<file path="src/rtl/demux_pkg.sv">
// Shared constants and types for the 1:4 valid/ready demultiplexer.
package demux_pkg;

    localparam int LANES         = 4;
    localparam int SEL_W         = 2;
    localparam int DEFAULT_WIDTH = 4;
    localparam int DEFAULT_CNT_W = 7;

    typedef logic [SEL_W-1:0] lane_idx_t;

endpackage

</file>
<file path="src/rtl/demux_lane.sv">
// One output lane: a single-entry buffer with backpressure and a wrapping
// count of words handed to the consumer.
module demux_lane
    import demux_pkg::*;
#(
    parameter int WIDTH = DEFAULT_WIDTH,
    parameter int CNT_W = DEFAULT_CNT_W
) (
    input  logic             clk,
    input  logic             reset,
    input  logic             wr_en,
    input  logic [WIDTH-1:0] wr_data,
    input  logic             rd_ready,
    output logic [WIDTH-1:0] data,
    output logic             valid,
    output logic [CNT_W-1:0] count,
    output logic             full
);

    logic drain;

    assign drain = valid & rd_ready;
    assign full  = valid;

    // A write wins over a drain so a same-cycle drain+write keeps valid high.
    always_ff @(posedge clk or negedge reset) begin
        if (!reset) begin
            data  <= '0;
            valid <= 1'b0;
            count <= '0;
        end else begin
            if (wr_en) begin
                data  <= wr_data;
                valid <= 1'b1;
            end else if (drain) begin
                valid <= 1'b0;
            end
            if (drain) begin
                count <= count + 1'b1;
            end
        end
    end

endmodule

</file>
<file path="src/rtl/demux14_4b.sv">
// Registered 1:4 demultiplexer: steers each accepted word to one lane chosen
// by select or by a round-robin pointer.
module demux14_4b
    import demux_pkg::*;
#(
    parameter int WIDTH = DEFAULT_WIDTH,
    parameter int CNT_W = DEFAULT_CNT_W
) (
    input  logic             clk,
    input  logic             reset,
    input  logic [WIDTH-1:0] in,
    input  logic             in_valid,
    output logic             in_ready,
    input  logic [SEL_W-1:0] select,
    input  logic             rr_mode,
    output logic [WIDTH-1:0] out0,
    output logic [WIDTH-1:0] out1,
    output logic [WIDTH-1:0] out2,
    output logic [WIDTH-1:0] out3,
    output logic             out0_valid,
    output logic             out1_valid,
    output logic             out2_valid,
    output logic             out3_valid,
    input  logic             out0_ready,
    input  logic             out1_ready,
    input  logic             out2_ready,
    input  logic             out3_ready,
    output logic [CNT_W-1:0] count0,
    output logic [CNT_W-1:0] count1,
    output logic [CNT_W-1:0] count2,
    output logic [CNT_W-1:0] count3
);

    lane_idx_t        ptr;
    lane_idx_t        target;
    logic             accept;
    logic [LANES-1:0] full;
    logic [LANES-1:0] lane_valid;
    logic [LANES-1:0] rd_ready;
    logic [LANES-1:0] wr_en;
    logic [WIDTH-1:0] lane_data  [LANES];
    logic [CNT_W-1:0] lane_count [LANES];

    assign rd_ready = {out3_ready, out2_ready, out1_ready, out0_ready};
    assign target   = rr_mode ? ptr : select;

    // A full target lane can still take a word if it is draining this cycle.
    assign in_ready = !full[target] | rd_ready[target];
    assign accept   = in_valid & in_ready;

    always_comb begin
        wr_en         = '0;
        wr_en[target] = accept;
    end

    always_ff @(posedge clk or negedge reset) begin
        if (!reset) begin
            ptr <= '0;
        end else if (accept && rr_mode) begin
            ptr <= lane_idx_t'(ptr + 2'd1);
        end
    end

    for (genvar i = 0; i < LANES; i++) begin : g_lane
        demux_lane #(
            .WIDTH (WIDTH),
            .CNT_W (CNT_W)
        ) u_lane (
            .clk      (clk),
            .reset    (reset),
            .wr_en    (wr_en[i]),
            .wr_data  (in),
            .rd_ready (rd_ready[i]),
            .data     (lane_data[i]),
            .valid    (lane_valid[i]),
            .count    (lane_count[i]),
            .full     (full[i])
        );
    end

    assign out0       = lane_data[0];
    assign out1       = lane_data[1];
    assign out2       = lane_data[2];
    assign out3       = lane_data[3];
    assign out0_valid = lane_valid[0];
    assign out1_valid = lane_valid[1];
    assign out2_valid = lane_valid[2];
    assign out3_valid = lane_valid[3];
    assign count0     = lane_count[0];
    assign count1     = lane_count[1];
    assign count2     = lane_count[2];
    assign count3     = lane_count[3];

endmodule

</file>
<file path="config.mk">
export PLATFORM = ihp-sg13g2
export DESIGN_NAME = demux14_4b
export DESIGN_NICKNAME = d
export VERILOG_FILES = /design/src/rtl/demux_pkg.sv /design/src/rtl/demux_lane.sv /design/src/rtl/demux14_4b.sv
export SDC_FILE = /design/constraint.sdc
export NUM_CORES = 1
export LEC_CHECK = 0
export ABC_CLOCK_PERIOD_IN_PS = 1500
export BUFFER_PORTS_ARGS = -buffer_cell sg13g2_buf_2
export CAP_MARGIN = 20
export CORE_ASPECT_RATIO = 1.1
export CORE_MARGIN = 35
export CORE_UTILIZATION = 52
export CTS_CLUSTER_DIAMETER = 200
export CTS_CLUSTER_SIZE = 4
export DETAILED_ROUTE_END_ITERATION = 12
export GPL_ROUTABILITY_DRIVEN = 0
export PLACE_DENSITY = 0.81
export SETUP_SLACK_MARGIN = 0.02
export SKIP_LAST_GASP = 1
export SLEW_MARGIN = 20
export SYNTH_ARGS = -nofsm -noshare
export SYNTH_HDL_FRONTEND = slang
export SYNTH_HIERARCHICAL = 1
export SYNTH_SLANG_ARGS = --single-unit
</file>
<file path="constraint.sdc">
create_clock -name clk -period 1.5 [get_ports clk]
set_clock_uncertainty 0.15 [all_clocks]
set_input_delay 0.3 -clock clk [delete_from_list [all_inputs] [get_ports clk]]
set_output_delay 0.3 -clock clk [all_outputs]
set_load 0.01 [all_outputs]
</file>
; ---- Word-level counts from Yosys, hierarchy flattened
; Index checks and enable logic that the tools add are counted.
[word_totals]
ff_bits = 50
word_cells = 49
[classes]
mux = 15
addsub = 5
bitwise = 7
n_reduce_logical = 7
order_cmp = 2
[op_table]
columns = op, count
row1 = $add A7 B1 Y7 const B, 4
row2 = $mux W1, 11
row3 = $reduce_bool A2 Y1, 4
row4 = $and A1 B1 Y1, 5
row5 = $and A4 B4 Y4, 1
row6 = $bmux W1 S2, 2
row7 = $lt A2 B3 Y1 const B, 1
row8 = $add A2 B1 Y2 const B, 1
row9 = $demux W1 S2, 1
row10 = $ge A2 B1 Y1 const B, 1
row11 = $logic_and A1 B1 Y1, 2
row12 = $mux W2, 1
row13 = $logic_not A1 Y1, 1
row14 = $or A1 B1 Y1, 1

; ---- Longest topological paths before layout
; Gate-level depths: netlist (run 1).
[logic_depth]
word_depth = 8
ltp_mapped = 4
ltp_nobuf = 4

; ---- Modules after synthesis
; Netlist (run 1), hierarchy kept.
[by_module_without_submodules]
columns = module, cells_per_inst, area_per_inst_um2, instances
row1 = demux_lane, 35, 874.5, 4
row2 = demux14_4b, 27, 388.3, 1

; ---- Least setup slack after synthesis (run 1)
; OpenSTA, ideal clock, no wires.
[synth_path]
kind = input to register
start = input rr_mode
end = register g_lane[2].u_lane.data[0]
slack_ns = 0.113
setup_time_ns = 0.122
path_buffers = 0
cell_stages = 4
required_ns = 1.228
t_arrival_ns = 1.115
cell_sequence = mux2_2 -> inv_1 -> nor4_1 -> mux2_1
[synth_between]
elab_chain_len = 7
elab_cells_between_ends = 14
cone_classes = order compare: 2 / mux: 7 / bitwise: 3 / reduce/logical: 2
[synth_lines]
columns = item, line_no
row1 = from (decl), demux14_4b.sv:15  ; input logic rr_mode,
row2 = $mux W2 (*), demux14_4b.sv:45  ; assign target = rr_mode ? ptr : select;
row3 = "parallel branches: the longest is 5 deep, another holds $lt A2 B3 Y1", --
row4 = $and A4 B4 Y4 (no line) (*), --
row5 = named net wr_en[2], demux14_4b.sv:40  ; logic [LANES-1:0] wr_en;
row6 = to (signal assigned), demux_lane.sv:33  ; data <= wr_data;
row7 = to (decl), demux_lane.sv:14  ; output logic [WIDTH-1:0] data,
; Mark *: on every way through the listed nets, which the timed path passes. The select of a mux whose other input is x is not followed.
; A chain may end at the register's enable or synchronous reset.

; ---- Final worst setup path (run 1)
[layout_path]
start = register ptr[1]
end = output in_ready
[layout_between]
elab_chain_len = 5
elab_cells_between_ends = 7
cone_classes = mux: 5 / bitwise: 1 / reduce/logical: 1
[layout_lines]
columns = item, line_no
row1 = from (decl), demux14_4b.sv:34  ; lane_idx_t ptr;
row2 = from (signal assigned), demux14_4b.sv:60  ; ptr <= lane_idx_t'(ptr + 2'd1);
row3 = $mux W2 (*), demux14_4b.sv:45
row4 = $bmux W1 S2, demux14_4b.sv:48  ; assign in_ready = !full[target] | rd_ready[target];
row5 = $mux W1 (implied by the code), demux14_4b.sv:48
row6 = $logic_not A1 Y1, demux14_4b.sv:48
row7 = $or A1 B1 Y1 (*), demux14_4b.sv:48
row8 = to (decl), demux14_4b.sv:13  ; output logic in_ready,
; Mark *: on every way between the ends. The rest lies on a longest branch, timed or not. The select of a mux whose other input is x is not followed.

==> results of run 1 <==
[worst min path at each step]
stage / start / endpoint / slack, ns / cells past startpoint
2_1_floorplan: ptr[1] / ptr[1] / 0.12 / 1
3_3_place_gp: g_lane[0].u_lane/count[6] / g_lane[0].u_lane/count[6] / 0.12 / 1
3_5_place_dp: g_lane[1].u_lane/count[6] / g_lane[1].u_lane/count[6] / 0.12 / 1
4_1_cts: g_lane[2].u_lane/count[6] / g_lane[2].u_lane/count[6] / 0.13 / 1
5_1_grt: out0_ready / g_lane[0].u_lane/count[0] / 0.14 / 3
6_report: g_lane[2].u_lane/count[6] / g_lane[2].u_lane/count[6] / 0.13 / 1
[logic make-up (layout without fill, tap and decap cells)]
family | after synthesis | in the layout
XOR/XNOR | 29 | 29
AND/OR/NAND/NOR | 49 | 49
AO/OA/AOI/OAI | 5 | 5
multiplexers | 22 | 22
buffers and inverters | 12 | 101
flip-flops | 50 | 50
[cell type report]
| type | instances | area, um^2 |
|---|---|---|
| Clock inverter | 6 | 32.7 |
| Sequential cell | 50 | 2460 |
| Multi-Input combinational cell | 105 | 1380 |
| Fill cell | 336 | 2400 |
| Clock buffer | 9 | 131 |
| Inverter | 8 | 43.5 |
| Timing Repair Buffer | 78 | 695 |
[what timing repair did]
item / 4_1_cts / 5_1_grt
gates cloned: 0 / 0
setup buffers: 1 / 3
endpoints found under the setup margin: 1 / 1
pin swaps: 0 / 0
gates resized for setup: 3 / 4
[registers in the layout (all words and copies together), names as in the netlist]
| name | flops |
|---|---|
| g_lane.u_lane/data | 16 |
| g_lane.u_lane/count | 28 |
| g_lane.u_lane/full | 4 |
| ptr | 2 |
[power by group]
| part | switching, uW | internal (uW) |
|---|---|---|
| clock | 271 | 233 |
| combinational | 428 | 536 |
| sequential | 285 | 2470 |
[routing by layer]
metal / share of wire, % / routed length [um]
Metal5: 0 / 0
Metal4: 0.50 / 39
Metal3: 45 / 3570
Metal2: 54 / 4270
[cell usage in the layout, fill, tap and decap left out, types with 8 or more instances in the layout]
cell type / instances
buf_2: 62
dfrbpq_1: 46
buf_4: 9
nand4_1: 12
mux2_1: 18
buf_1: 15
inv_1: 14
xnor2_1: 24
nand3_1: 8
nand2_1: 10
[worst max-delay path: stages, from the launching register on]
cell and delay [ns]:
dfrbpq_2 0.20, mux2_2 0.12, mux2_2 0.20, mux2_1 0.13, inv_1 0.03, buf_2 0.08
[metrics by stage]
| step | total power (uW) | cell area, um^2 | instances | setup slack (ns) |
|---|---|---|---|---|
| final | 4220 | 4730 | 256 | 0.0612 |
| after floorplan | 3170 | 3890 | 167 | 0.113 |
| after global routing | 4420 | 4730 | 256 | 0.000645 |
| after global placement | 3710 | 4520 | 237 | 0.0735 |
| after detailed placement | 3740 | 4520 | 237 | 0.0550 |
| after CTS | 4260 | 4700 | 253 | 0.0322 |
==> impl_metrics.ini, run 1 <==
[finish]
n_antenna_cell = 0
nets = 266
drive_above_1_share_pct = 33.2
post-route-util_pct = 66.3
area_growth_pct = 21.8

[die]
die_x_um = 152
fp-row-count = 23
num_tap_cells = 0
core-area_um2 = 7140
ios = 63
start_util_pct = 54.5
dieHeight_um = 161
dieArea_um2 = 24500

[synth]
synthTopCellsByArea = dfrbpq_1, xnor2_1, mux2_1, nand4_1, mux2_2
synthSimpleGateAreaFrac_pct = 12.3
synth.ff_latch_count = 50
synth_top_cell_area_share_pct = 63.0
synth_mux_area_share_pct = 10.5
synth_xor_area_share_pct = 10.8
synth.largest_area_cell = dfrbpq_1
synth-main-ff-cell = dfrbpq_1
synthCells = 167
ys_types = 20
yosysSeqAreaShare_pct = 63.0
synth_nets = 181
yosys_warnings = 7
ys_top_cells_by_count = dfrbpq_1, xnor2_1, mux2_1, nand4_1, nand2_1
syn_avg_cell_area_um2 = 23.3
syn_area_um2 = 3890
synth_compound_area_share_pct = 1.54
yosysMostFrequentCell = dfrbpq_1
synth_comb_area_leader = simple AND/OR/NAND/NOR gates

[route]
via_per_inst = 5.71
wl_um = 7870
first_pass_iters = 4
drt_iter0_markers = 60
vias = 1463
wl_per_cell_um = 30.8
drc_errors = 0
postRouteAntennaNets = 0

[global_route]
grt_usage_pct = 4.29
grt_use_metal4_pct = 0
antenna_found_initial = 0
use_metal3_pct = 6.99
grt_pass1_vias = 1512
grt_pass1_wl_um = 11400
metal2_usage_pct = 10.5
overflow = 0
grt_max_degree = 9
grt-busiest-layer = Metal2

[critical_path]
path_max_fanout = 3
path_class = reg2out
cp-start-kind = register
ff2ff_setup_slack_ns = 0.24
critPathCapture = in_ready
startpoint = ptr[1]
reg2reg_depth = 6
timing.rr.end = g_lane[2].u_lane/data[1]
cp-end-kind = primary output
crit_arrival_ns = 0.99
rr_startpoint = ptr[1]
required_ns = 1.05

[sta]
tns_ns = 0
max_freq_mhz = 695
drv_fanout = 0
finalMaxSlewViolations = 0
holdWs_ns = 0.128
hold_violations = 0
setup_viol = 0
rsz0062_at_grt = true
finalCritPeriodShare_pct = 95.9
period_needed_ns = 1.44
max_slew_margin_pct = 91.7
worst_pin_slew_ns = 0.209

[worst_hold_path]
worstHoldPathType = reg2reg

[clocking]
root_buffer = buf_4
clk_pin_slew_ns = 0.05
postCtsHoldBufs = 0
clkSinkCount = 50
clk_latency_ns = 0.23
clockBufferDepth = 2
cts_buffers = 9
cts_tree = done
cts-htree-levels = 3

[pwr]
vdd_ir_drop_max_mv = 6.57
cellPowerDensity_nw_per_um2 = 892
p_leak_uw = 0.181

[status]
status = completed

[placement]
io_buffer_count = 62
hpwl_um = 6410

[job]
drv_cap = 0
Note: power is estimated with default switching activity, not from simulation.
==> run 2: changes to the inputs <==
--- a/config.mk
+++ b/config.mk
@@ -16,6 +16,7 @@
 export DETAILED_ROUTE_END_ITERATION = 12
 export GPL_ROUTABILITY_DRIVEN = 0
 export PLACE_DENSITY = 0.81
+export RECOVER_POWER = 50
 export SETUP_SLACK_MARGIN = 0.02
 export SKIP_LAST_GASP = 1
 export SLEW_MARGIN = 20
==> run 2 against run 1 <==
Die area stayed put. Critical path type unchanged. Critical path depth stayed put. Flip-flop and latch count stayed put. Setup slack hardly changed. Non-clock buffer count stayed put. Utilization is 0.31 points lower. Cell count stayed put. Hold slack stayed put. Clock power hardly changed. Power is 0.16% lower. Via count is 0.34% lower. Largest cell class unchanged. Clock-buffer cell count stayed put.
==> impl_metrics.ini, run 2 (synthesized netlist as in run 1, its figures left out) <==
[critical_path]
cp-start-kind = register
reg2reg_depth = 6
crit_top_cell = mux2_2
cpMaxStageDelayCell = dfrbpq_2
critPathMaxStageDelay_ns = 0.20
ff2ff_setup_slack_ns = 0.24
path_max_fanout = 3
path_class = reg2out
path_cells = mux2_2 -> mux2_2 -> mux2_1 -> inv_1 -> buf_2
cp_top_family = multiplexers
crit_arrival_ns = 0.99
cp-end-kind = primary output
worstSetupPathDepth = 5
critPathBufInv = 2
required_ns = 1.05

[sta]
max_freq_mhz = 695
finalCritPeriodShare_pct = 95.9
period_needed_ns = 1.44
holdWs_ns = 0.128
tns_ns = 0
max_slew_margin_pct = 91.6
hold_violations = 0
finalMaxSlewViolations = 0
drv_fanout = 0
worst_pin_slew_ns = 0.210
rsz0062_at_grt = true
setup_viol = 0

[placement]
io_buffer_count = 62
dpl_cell_area_um2 = 4520
hpwl_um = 6410

[global_route]
use_metal3_pct = 6.99
grt_usage_pct = 4.29
grt_use_metal4_pct = 0
grt_pass1_wl_um = 11400
metal2_usage_pct = 10.5
antenna_found_initial = 0
grt_pass1_vias = 1512
grt_max_degree = 9
overflow = 0
grt-busiest-layer = Metal2

[pwr]
power.net_switching_uw = 985
vdd_ir_drop_max_mv = 6.57
combinationalPowerShare_pct = 22.7
cellPowerDensity_nw_per_um2 = 894
p_leak_uw = 0.182
p_sw_share_pct = 23.4
power.internal_uw = 3230
p_seq_share_pct = 65.3
clockPowerShare_pct = 12.0

[clocking]
clk_pin_slew_ns = 0.05
clockBufferDepth = 2
cts_buffers = 9
clkSinkCount = 50
postCtsHoldBufs = 0
root_buffer = buf_4
clk_latency_ns = 0.23
cts_tree = done
cts-htree-levels = 3

[route]
first_pass_iters = 4
drc_errors = 0
vias = 1458
wl_per_cell_um = 30.8
wl_um = 7880
via_per_inst = 5.70
drt_iter0_markers = 58
postRouteAntennaNets = 0

[status]
status = completed

[die]
fp-row-count = 23
num_tap_cells = 0
dieArea_um2 = 24500
dieHeight_um = 161
die_x_um = 152
core-area_um2 = 7140
start_util_pct = 54.5
ios = 63

[worst_hold_path]
worstHoldPathType = reg2reg
hold-path-cell-count = 1

[finish]
final.fill_count = 337
stdcell_area_um2 = 4710
largest_register_ffs = 28
post-route-util_pct = 66.0
nets = 266
area_growth_pct = 21.2
largest_register = g_lane.u_lane/count
final_cell_mix = buf_2, dfrbpq_1, xnor2_1
drive_above_1_share_pct = 31.6
final_common_cell = buf_2
n_antenna_cell = 0

[job]
drv_cap = 0
## run 2: final timing paths
check,startpoint,endpoint
min in group asynchronous,reset,g_lane[0].u_lane/data[1]
worst min register to register,g_lane[2].u_lane/count[6],g_lane[2].u_lane/count[6]
worst min-delay path,g_lane[2].u_lane/count[6],g_lane[2].u_lane/count[6]
max in group asynchronous,reset,g_lane[0].u_lane/count[6]
worst max-delay path,ptr[1],in_ready
worst max register to register,ptr[1],g_lane[2].u_lane/data[1]
## run 2: cell type report
| type | count | area (um^2) | area share [%] |
|---|---|---|---|
| clock inverter | 6 | 32.7 | 0.693 |
| inverter | 8 | 43.5 | 0.924 |
| multi-input combinational | 105 | 1380 | 29.2 |
| clock buffer | 9 | 131 | 2.77 |
| sequential | 50 | 2450 | 52.1 |
| timing repair buffer | 78 | 675 | 14.3 |
## run 2: per-layer routing
metal,wire [um],part of all wire [%]
Metal5,0,0
Metal2,4280,54
Metal4,39,0.50
Metal3,3560,45
## run 2: repair_timing
item / in CTS / in global routing
endpoints found under the setup margin: 1 / 1
cloned: 0 / 0
gates resized for setup: 3 / 4
setup buffers: 1 / 3
pin swaps: 0 / 0
## run 2: through the flow
step / instances / power, uW / setup WS (ns)
4_1_cts: 253 / 4260 / 0.0322
6_report: 256 / 4210 / 0.0610
5_1_grt: 256 / 4410 / 0.000641
2_1_floorplan: 167 / 3170 / 0.113
3_5_place_dp: 237 / 3740 / 0.0550
3_3_place_gp: 237 / 3710 / 0.0735
## run 2: power by group through the flow
stage | Sequential, uW | Clock [uW] | Combinational (uW)
floorplan | 2800 | 0 | 374
global placement | 2760 | 0 | 952
detailed placement | 2770 | 0 | 967
CTS | 2750 | 524 | 978
global route | 2800 | 569 | 1040
finish | 2750 | 505 | 958
==> run 3: changes to the inputs <==
--- a/config.mk
+++ b/config.mk
@@ -9,7 +9,6 @@
 export BUFFER_PORTS_ARGS = -buffer_cell sg13g2_buf_2
 export CAP_MARGIN = 20
 export CORE_ASPECT_RATIO = 1.1
-export CORE_MARGIN = 35
 export CORE_UTILIZATION = 52
 export CTS_CLUSTER_DIAMETER = 200
 export CTS_CLUSTER_SIZE = 4
==> run 3 against run 2 <==
Utilization grew 0.10 points. Non-clock buffer count grew 2. Power is 0.85% lower. Critical path type unchanged. Critical endpoint unchanged. Largest power group unchanged.
==> impl_metrics.ini, run 3 (synthesized netlist as in run 1, its figures left out) <==
[status]
status = completed

[clocking]
cts_buffers = 9
root_buffer = buf_4
cts-htree-levels = 3
clk_latency_ns = 0.23
cts_tree = done
clk_pin_slew_ns = 0.05
clockBufferDepth = 2
clkSinkCount = 50

[sta]
setup_viol = 0
finalCritPeriodShare_pct = 96.2
worst_pin_slew_ns = 0.225
drv_fanout = 0
hold_violations = 0
rsz0062_at_grt = true
max_freq_mhz = 693
tns_ns = 0
max_slew_margin_pct = 91.0
finalMaxSlewViolations = 0
period_needed_ns = 1.44

[finish]
largest_register = g_lane.u_lane/count
area_growth_pct = 21.4
final_cells = 258
n_antenna_cell = 0
final_common_cell = buf_2
drive_above_1_share_pct = 29.8
largest_register_ffs = 28
stdcell_area_um2 = 4720
post-route-util_pct = 66.1
nets = 268
final_cell_mix = buf_2, dfrbpq_1, xnor2_1

[die]
fp-row-count = 23
dieHeight_um = 126
core-area_um2 = 7140
die_x_um = 117
dieArea_um2 = 14800
ios = 63
start_util_pct = 54.5
num_tap_cells = 0

[global_route]
grt_use_metal4_pct = 0
overflow = 0
grt_usage_pct = 6.48
grt-busiest-layer = Metal2
grt_pass1_wl_um = 10300
grt_max_degree = 9
antenna_found_initial = 0
metal2_usage_pct = 16.5
grt_pass1_vias = 1525
use_metal3_pct = 10.2

[critical_path]
cp-end-kind = primary output
crit_arrival_ns = 0.99
cp-start-kind = register
timing.rr.end = g_lane[0].u_lane/data[0]
ff2ff_setup_slack_ns = 0.27
rr_startpoint = ptr[1]
path_max_fanout = 4
path_class = reg2out
required_ns = 1.05
reg2reg_depth = 5

[pwr]
vdd_ir_drop_max_mv = 6.14
cellPowerDensity_nw_per_um2 = 885
p_leak_uw = 0.178

[placement]
dpl_cell_area_um2 = 4520
io_buffer_count = 62
hpwl_um = 5280
dp.cells = 238

[route]
wl_per_cell_um = 26.0
drc_errors = 0
drt_iter0_markers = 61
via_per_inst = 5.52
postRouteAntennaNets = 0
first_pass_iters = 4
vias = 1424
wl_um = 6710

[worst_hold_path]
worstHoldPathType = reg2reg
hold-path-cell-count = 1
min-delay-start = g_lane[3].u_lane/count[6]
holdPathEnd = g_lane[3].u_lane/count[6]

[job]
drv_cap = 0
-- run 3: cell types whose count changed in the layout (fill, tap and decap cells not counted), sizes merged --
cell	change
buf	+2
-- run 3: what timing repair did --
item / 4_1_cts / 5_1_grt
pin swaps: 0 / 0
gates resized for setup: 3 / 2
gates cloned: 0 / 0
setup endpoints to repair: 1 / 1
setup buffers: 1 / 4
hold buffers: 0 / 0
-- run 3: final cells by class --
class | instances | area, um^2
clock inverter | 6 | 32.7
multi-input combinational | 105 | 1380
inverter | 8 | 43.5
timing repair buffer | 80 | 684
fill | 342 | 2420
clock buffer | 9 | 131
sequential | 50 | 2450
-- run 3: stage by stage --
stage,power (uW),setup WS (ns),hold WS (ns)
after floorplan,3170,0.113,0.123
after global placement,3660,0.0811,0.115
after detailed placement,3690,0.0664,0.117
after CTS,4210,0.0270,0.131
after global routing,4370,-0.0112,0.128
final,4180,0.0563,0.126
-- run 3: worst max-delay path by stage --
stage,endpoint,from
6_report,in_ready,ptr[1]
3_5_place_dp,in_ready,rr_mode
2_1_floorplan,g_lane[2].u_lane/data[0],rr_mode
5_1_grt,in_ready,ptr[1]
4_1_cts,in_ready,ptr[1]
3_3_place_gp,in_ready,rr_mode
-- run 3: critical path, cell delays in order (launching register included) --
cell	delay [ns]
dfrbpq_2	0.20
mux2_2	0.13
mux2_2	0.20
mux2_1	0.12
inv_1	0.03
buf_2	0.08
-- run 3: power by group --
group | switching, uW | internal [uW]
Sequential | 291 | 2460
Combinational | 380 | 527
Clock | 284 | 233
-- run 3: per-layer routing --
layer | routed length (um) | share of wire (%)
Metal2 | 3650 | 54
Metal4 | 18 | 0.27
Metal3 | 3030 | 45
Metal5 | 0 | 0
